===== config.mk =====
export PLATFORM = ihp-sg13g2
export DESIGN_NAME = router_b_seq
export DESIGN_NICKNAME = d
export VERILOG_FILES = /design/src/rtl/router_b_seq.sv
export SDC_FILE = /design/constraint.sdc
export NUM_CORES = 1
export LEC_CHECK = 0
export BUFFER_PORTS_ARGS = -buffer_cell sg13g2_buf_2
export CAP_MARGIN = 40
export CORE_MARGIN = 22
export CORE_UTILIZATION = 52
export DETAILED_ROUTE_END_ITERATION = 8
export PLACE_DENSITY = 0.68
export SYNTH_ARGS = -nofsm -noshare
export SYNTH_HDL_FRONTEND = slang
export SYNTH_SLANG_ARGS = --single-unit
export TNS_END_PERCENT = 1

===== constraint.sdc =====
create_clock -name clk -period 2 [get_ports clk]
set_clock_uncertainty 0.2 [all_clocks]
set_input_delay 0 -clock clk [delete_from_list [all_inputs] [get_ports clk]]
set_output_delay 0 -clock clk [all_outputs]
set_load 0.03 [all_outputs]

===== src/rtl/router_b_seq.sv =====
// rtl/router_b_seq.sv - route-word micro-sequencer for router_b
// Issues programmed route words one per handshake until a last-marked word or the end of memory.
module router_b_seq #(
  parameter int DEPTH = 16,
  parameter int AW    = 4
) (
  input  logic          clk,
  input  logic          rst,
  input  logic          start,
  input  logic          abort,
  input  logic          prog_we,
  input  logic [AW-1:0] prog_addr,
  input  logic [8:0]    prog_data,
  input  logic          op_ready,
  output logic [1:0]    sel_R,
  output logic [1:0]    sel_S,
  output logic          inv_R,
  output logic          inv_S,
  output logic [1:0]    sel_I,
  output logic          op_valid,
  output logic          busy,
  output logic          done,
  output logic [AW-1:0] pc
);

  localparam logic [1:0] S_IDLE  = 2'd0;
  localparam logic [1:0] S_ISSUE = 2'd1;
  localparam logic [1:0] S_DONE  = 2'd2;

  localparam logic [AW-1:0] PC_ZERO = '0;
  localparam logic [AW-1:0] PC_MAX  = AW'(DEPTH - 1);

  logic [1:0]    state;
  logic          last_q;
  logic [8:0]    mem [DEPTH];
  logic [AW-1:0] pc_next;
  logic          handshake;

  assign pc_next   = pc + 1'b1;
  assign handshake = op_valid & op_ready;

  // Program memory has no reset so a program survives rst/abort.
  always_ff @(posedge clk) begin
    if (state == S_IDLE && prog_we) begin
      mem[prog_addr] <= prog_data;
    end
  end

  always_ff @(posedge clk) begin
    if (rst || abort) begin
      state    <= S_IDLE;
      {last_q, sel_I, inv_S, inv_R, sel_S, sel_R} <= '0;
      op_valid <= 1'b0;
      busy     <= 1'b0;
      done     <= 1'b0;
      pc       <= '0;
    end else begin
      case (state)
        S_IDLE: begin
          done <= 1'b0;
          if (start) begin
            // Reads pre-write contents of word 0 if it is written this same cycle.
            state    <= S_ISSUE;
            pc       <= '0;
            {last_q, sel_I, inv_S, inv_R, sel_S, sel_R} <= mem[PC_ZERO];
            op_valid <= 1'b1;
            busy     <= 1'b1;
          end
        end
        S_ISSUE: begin
          if (handshake) begin
            if (last_q || pc == PC_MAX) begin
              state    <= S_DONE;
              {last_q, sel_I, inv_S, inv_R, sel_S, sel_R} <= '0;
              op_valid <= 1'b0;
              done     <= 1'b1;
            end else begin
              pc <= pc_next;
              {last_q, sel_I, inv_S, inv_R, sel_S, sel_R} <= mem[pc_next];
            end
          end
        end
        S_DONE: begin
          state <= S_IDLE;
          done  <= 1'b0;
          busy  <= 1'b0;
        end
        default: begin
          state <= S_IDLE;
        end
      endcase
    end
  end

endmodule


==> results of run 1 <==
[layer usage]
layer	share of wire [%]	routed length [um]
Metal2	53	12900
Metal3	46	11200
Metal4	1.5	358
Metal5	0.22	55
[layout by cell type, fill, tap and decap left out, types with 3 or more instances in the layout]
master,instances
sg13g2_nor2_1,17
sg13g2_nor2_2,3
sg13g2_buf_16,16
sg13g2_mux2_1,154
sg13g2_a22oi_1,3
sg13g2_mux4_1,36
sg13g2_tiehi,162
sg13g2_nand2_1,6
sg13g2_nand3_1,7
sg13g2_inv_1,8
sg13g2_buf_1,53
sg13g2_nor2b_1,6
sg13g2_nand4_1,4
sg13g2_a21o_1,10
sg13g2_nand2b_1,15
sg13g2_a21oi_1,9
sg13g2_a221oi_1,7
sg13g2_buf_2,43
sg13g2_o21ai_1,19
sg13g2_dfrbpq_1,162
sg13g2_dlygate4sd3_1,33
sg13g2_nor3_1,19
sg13g2_buf_8,35
[worst max-delay path by stage]
stage / to / slack, ps / cells after the start
after floorplan: sel_S[0] / 510 / 6
after global placement: mem[5][0] / 340 / 6
after detailed placement: mem[5][2] / 320 / 6
after CTS: mem[11][5] / 30 / 6
after global routing: mem[11][5] / -60 / 6
final: mem[11][5] / 10 / 6
[area by class of cell]
class	count	area, sq um
fillers	1197	9160
flip-flops and latches	162	7940
multi-input cells	327	5510
clock buffers	49	1500
repair buffers	131	1360
tie cells	162	1180
inverters	6	32.7
clock inverters	2	10.9
[where the power goes]
| part | internal (mW) | total, mW | switching, mW |
|---|---|---|---|
| logic | 0.585 | 0.889 | 0.304 |
| registers | 5.30 | 5.55 | 0.255 |
| clock network | 2.37 | 3.44 | 1.06 |
[sequential cells by signal, summed over array words and instances, names as in the netlist]
| signal | flops |
|---|---|
| done | 1 |
| sel_I | 2 |
| inv_S | 1 |
| sel_S | 2 |
| sel_R | 2 |
| state | 2 |
| last_q | 1 |
| op_valid | 1 |
| mem | 144 |
| inv_R | 1 |
| busy | 1 |
| pc | 4 |
[repair_timing]
item | 4_1_cts | 5_1_grt
setup endpoints to repair | 0 | 7
gates resized for setup | 0 | 1
hold buffers | 32 | 1
hold endpoints to repair | 154 | 1
[logic make-up (layout without fill, tap and decap cells)]
kind of cell	count (synthesis)	in the layout
simple gates	86	86
other cells	1	162
mux	190	190
xor+xnor	3	3
flops	162	162
compound gates	48	48
buf+inv	64	188
[worst reg2reg max path: stages (launching register included)]
cell                  delay (ps)
sg13g2_dfrbpq_1              240
sg13g2_nor2_2                130
sg13g2_nand4_1               250
sg13g2_nor2_1                350
sg13g2_buf_8                 180
sg13g2_mux2_1                160
sg13g2_dlygate4sd3_1         370
==> parameters.txt, run 1 <==
Parameter                              Value

Outcome
  Result of the run    complete, but fails checks
  Failing checks    fanout limit

Hold path
  Startpoint of the tightest hold check path    prog_data[8]
  Terminating pin of the worst hold path    mem[0][8]
  Worst hold path type    in -> reg
  Worst Hold Depth    3

Yosys
  Top_reg_cell synth    sg13g2_dfrbpq_1
  Combinational family with the most area after synthesis    multiplexers
  Synth area leader    sg13g2_dfrbpq_1
  Share of the synthesized area in compound gates (AO/OA/AOI/OAI)    3.67%
  Synth warnings    1
  Area share of and/or/nand/nor cells after synthesis    5.53%
  Cell variety after synth    30
  Synth Instances    554
  Register bit count reported by yosys    162
  Syn_area_per_cell    25.3 sq um
  Share of synthesized area occupied by flip-flops and latches    56.5%
  Mux contribution to synthesized area    29.7%
  Synthesized cell area    14000 sq um
  Most common cell in the synthesized netlist    sg13g2_dfrbpq_1
  Dominant cells by area after synthesis    sg13g2_dfrbpq_1, sg13g2_mux2_1, sg13g2_mux4_1
  Portion of synthesized cell area occupied by the leading cell type    56.5%
  Synth top cells by count    sg13g2_dfrbpq_1, sg13g2_mux2_1, sg13g2_mux4_1
  Post-synthesis share of cell area spent on xor and xnor gates    0.310%

Route
  DRT Wirelength    24500 um
  Starting DRC count in detailed routing    199
  Total DRC errors in the routed layout    0
  Final routed wire length divided by cell count    29.2 um
  TritonRoute pass-1 iters    4
  Total number of vias    4940
  Via density    5.89
  Number of nets with antenna violations after detailed routing    0

Place
  I/O Buffers    33
  Cell count after placement    755
  Routability-driven placement congestion ratio    0.484
  Worst slack, placed    318 ps
  HPWL after detailed placement    18500 um
  Cell Area, Placed    15500 sq um

STA
  Max-slew violations    0
  Final Setup Violations    0
  Unrepaired setup endpoints after global routing    true
  Sum Neg Setup Slack    0 ps
  Min Tclk post-route    1990 ps
  Max frequency    0.504 GHz
  Smallest setup slack after layout    14.1 ps
  Worst-case headroom to the max-slew limit    83.3%
  Final-report hold violation count    0
  Worst Max-Slew Pin Slew    419 ps
  Final worst path period share    99.3%
  Max-fanout violation count    1
  Worst hold margin    34.8 ps

Clocking
  CTS root buffer    sg13g2_buf_8
  TritonCTS Buffers    49
  Post-CTS setup repair buffer count    0
  Clock transition at the registers of the reported paths    30 ps
  H-tree Lvls    5
  Clk Latency, worst-skew pair    380 ps
  Sinks on Clock Net    162
  Clk buf depth    3
  TritonCTS clock tree    done

Worst setup path
  Crit path cell chain    nor2_2 -> nand4_1 -> nor2_1 -> buf_8 -> mux2_1 -> dlygate4sd3_1
  Worst Path Class, Setup    reg -> reg
  Critical Path Start Type    flip-flop
  Setup slack of the worst register-to-register path    10 ps
  Reg2reg end    mem[11][5]
  Combined buffer and inverter count along the critical path    2
  Critical path capture point type    flip-flop
  Delay of the slowest cell on the worst path    370 ps
  Cell family with most CP delay    simple AND/OR/NAND/NOR gates
  Number of cells traversed by the worst register-to-register path    6
  Arrival time worst endpoint    2050 ps
  Critical R2R Launch    state[0]
  Highest-delay cell along the critical path    sg13g2_dlygate4sd3_1
  Launch point of the critical path    state[0]
  Required time of the worst setup path    2060 ps
  Max FO, Critical Path    7

Die
  Tap cells    0
  Initial core utilization    52.6%
  Floorplan row count    43
  I/O pin count    34
  Height of the chip    208 um
  Core box area    26700 sq um
  Die outline area    43400 sq um
  Die outline width    208 um

Finish
  Filler-free cell count of the finished design    839
  Area overhead of the layout relative to synthesis    24.8%
  Layout net count    858
  Util after Layout    65.7%
  Post-route cell area    17500 sq um
  Fraction of layout cells with a size suffix above 1    11.9%
  Total inserted antenna cells    0

Global route
  GR Util All Layers    7.89%
  Metal2 layer usage reported by global route    19.1%
  Vias in the first global route    5443
  Wire length of the first global-routing pass    38500 um
  Metal3 Track Usage GR    13.1%
  Metal4 usage    0%
  Initial antenna violation count    0
  Pin count of the biggest net entering global routing    17
  Total gr overflow    0
  Most used routing layer    Metal2

Pwr
  Leak pwr    709 nW
  Cell area power density    564 nW/um^2
  Power after layout    9.88 mW
  IR Drop Worst-Case VDD    7.36 mV

Job
  Reported max-cap violation count    0
No activity file was read; power rests on OpenSTA's default activity.
==> run 2: changes to the inputs <==
Settings changed: CORE_UTILIZATION 52 to 30, PLACE_DENSITY 0.68 to 0.42.
==> run 2 against run 1 <==
  * The flow still finishes with violations (fanout limit)
  * Global-route usage is 2.4 points lower
  * Maximum frequency is 8.3% higher
  * Register-to-register slack better by 150 ps
  * Utilization is 28 points lower
  * Via count is 2.5% lower
  * Sequential share of layout area is 0.27 points higher
  * Critical path type unchanged
  * Largest cell class unchanged
  * Highest routed layer unchanged
==> parameters.txt, run 2 (same netlist as run 1, synthesis figures left out) <==
Parameter                              Value

Outcome
  Result of the run    complete, but fails checks
  Failing checks    fanout limit

STA
  Worst Max-Slew Pin Slew    412 ps (-6.29 ps)
  Unrepaired setup endpoints after global routing    false
  Min Tclk post-route    1830 ps (-153 ps)
  Max-fanout violation count    1 (unchanged)
  Max frequency    0.545 GHz (+8.3%)
  Final worst path period share    91.7% (-7.6 points)
  Sum Neg Setup Slack    0 ps (unchanged)
  Max-slew violations    0 (unchanged)
  Final-report hold violation count    0 (unchanged)
  Worst hold margin    25.0 ps (-9.85 ps)
  Final Setup Violations    0 (unchanged)
  Worst-case headroom to the max-slew limit    83.6% (+0.25 points)

Global route
  GR Util All Layers    5.45% (-2.4 points)
  Pin count of the biggest net entering global routing    17 (unchanged)
  Wire length of the first global-routing pass    41200 um (+7.1%)
  Initial antenna violation count    0 (unchanged)
  Total gr overflow    0 (unchanged)
  Vias in the first global route    5509 (+1.2%)

Place
  Routability-driven placement congestion ratio    0.501 (+3.5%)
  I/O Buffers    33 (unchanged)
  HPWL after detailed placement    20900 um (+13%)

Die
  Core box area    46500 sq um (+74%)
  Height of the chip    260 um (+25%)
  Die outline area    67800 sq um (+56%)
  Tap cells    0 (unchanged)
  Floorplan row count    57 (+33%)
  Die outline width    260 um (+25%)
  I/O pin count    34 (unchanged)
  Initial core utilization    30.2% (-22 points)

Worst setup path
  Delay of the slowest cell on the worst path    370 ps (about the same)
  Worst Path Class, Setup    reg -> reg
  Endpoint of the worst setup timing path    mem[6][6]
  Number of cells traversed by the worst register-to-register path    7 (+1)
  Critical path capture point type    flip-flop
  Critical R2R Launch    state[1]
  Highest-delay cell along the critical path    sg13g2_dlygate4sd3_1
  Launch point of the critical path    state[1]
  Critical Path Start Type    flip-flop
  Max FO, Critical Path    8 (+1)
  Required time of the worst setup path    2050 ps (about the same)
  Reg2reg end    mem[6][6]
  Crit path cell chain    nor2_2 -> nand2_1 -> or3_1 -> nor2_1 -> buf_1 -> mux2_1 -> dlygate4sd3_1
  Arrival time worst endpoint    1880 ps (-170 ps)
  Setup slack of the worst register-to-register path    170 ps (+150 ps)

Route
  Via density    5.78 (-1.8%)
  TritonRoute pass-1 iters    4 (unchanged)
  Total number of vias    4817 (-2.5%)
  Total DRC errors in the routed layout    0 (unchanged)
  Starting DRC count in detailed routing    150 (-25%)
  Number of nets with antenna violations after detailed routing    0 (unchanged)
  DRT Wirelength    27000 um (+10%)
  Final routed wire length divided by cell count    32.5 um (+11%)

Finish
  Commonest non-fill, non-tap cells in the layout    sg13g2_dfrbpq_1, sg13g2_tiehi, sg13g2_mux2_1
  Area overhead of the layout relative to synthesis    24.1%
  Register name with the most flops    mem
  Number of flip-flops in the largest register    144 (unchanged)
  Fraction of layout cells with a size suffix above 1    11.6% (-0.27 points)
  Layout net count    852 (-0.70%)
  Registers with the most flip-flops    mem x144, pc x4
  Total inserted antenna cells    0 (unchanged)

Pwr
  Sequential group share of total power    56.2% (about the same)
  Power after layout    9.88 mW (about the same)
  Part of the power in the clock network    35.0% (+0.2 points)
  Cell area power density    567 nW/um^2 (+0.60%)
  NetSw    1.64 mW (+0.84%)
  Combinational fraction of design power    8.8% (-0.2 points)
  Total internal power    8.24 mW (-0.19%)
  Leak pwr    1930 nW (+170%)
  Switching Fraction    16.6% (+0.14 points)
  IR Drop Worst-Case VDD    8.41 mV (+14%)

Clocking
  TritonCTS Buffers    49 (unchanged)
  Clk buf depth    3 (unchanged)
  TritonCTS clock tree    done
  Clk Latency, worst-skew pair    370 ps (about the same)
  CTS root buffer    sg13g2_buf_8
  Clock transition at the registers of the reported paths    30 ps (about the same)
  H-tree Lvls    5 (unchanged)
  Sinks on Clock Net    162 (unchanged)

Hold path
  Worst hold path type    in -> reg

Job
  Reported max-cap violation count    0 (unchanged)
run 2: critical path: cells and delay by family (launching register included):
family	cells	cell delay, ps
flip-flops	1	250
buffers and inverters	2	520
AND/OR/NAND/NOR	4	560
multiplexers	1	180
run 2: power groups by stage:
stage               Sequential (mW)  Combinational (mW)  Clock [mW]
floorplan                      5.49               0.676           0
global placement               5.59               0.828           0
detailed placement             5.59               0.841           0
CTS                            5.56               0.889        3.51
global route                   5.61               0.968        3.67
finish                         5.55               0.873        3.46
run 2: per-stage QoR:
step | util (%) | instance area, sq um | setup WS [ps] | std cells
floorplan | - | 15200 | 512 | 715
global placement | 33.3 | 15500 | 127 | 756
detailed placement | 33.3 | 15500 | 103 | 756
CTS | 37.4 | 17400 | 86.9 | 833
global route | 37.4 | 17400 | 28.3 | 833
finish | 37.4 | 17400 | 167 | 833
run 2: timing repair:
action | CTS | global route
resized for setup | 0 | 1
setup buffers | 0 | 0
hold buffers | 26 | 1
endpoints found under the setup margin | 0 | 10
endpoints found under the hold margin | 154 | 2
run 2: worst min path at each step:
stage                 startpoint   endpoint  slack [ps]  depth (start not counted)
floorplan               op_ready   state[1]         -80                          2
global placement    prog_data[6]  mem[6][6]          20                          2
detailed placement  prog_data[6]  mem[6][6]          20                          2
CTS                 prog_data[6]  mem[5][6]           2                          3
global route        prog_data[6]  mem[5][6]          10                          3
finish              prog_data[6]  mem[5][6]          20                          3
run 2: layout make-up:
type                            count  area, sq um
Fill cell                        2850        29100
Sequential cell                   162         7940
Multi-Input combinational cell    327         5510
Clock buffer                       49         1500
Timing Repair Buffer              125         1250
Tie cell                          162         1180
Inverter                            6         32.7
Clock inverter                      2         10.9
run 2: per-layer routing:
metal / vias to the layer above / part of all wire, % / track usage [%] / wire length (um)
Metal5: - / 0.018 / 0 / 5
Metal4: 2 / 0.63 / 0 / 170
Metal3: 32 / 49 / 9.61 / 13200
Metal2: 2206 / 51 / 12.4 / 13700
Metal1: 2577 / - / - / -
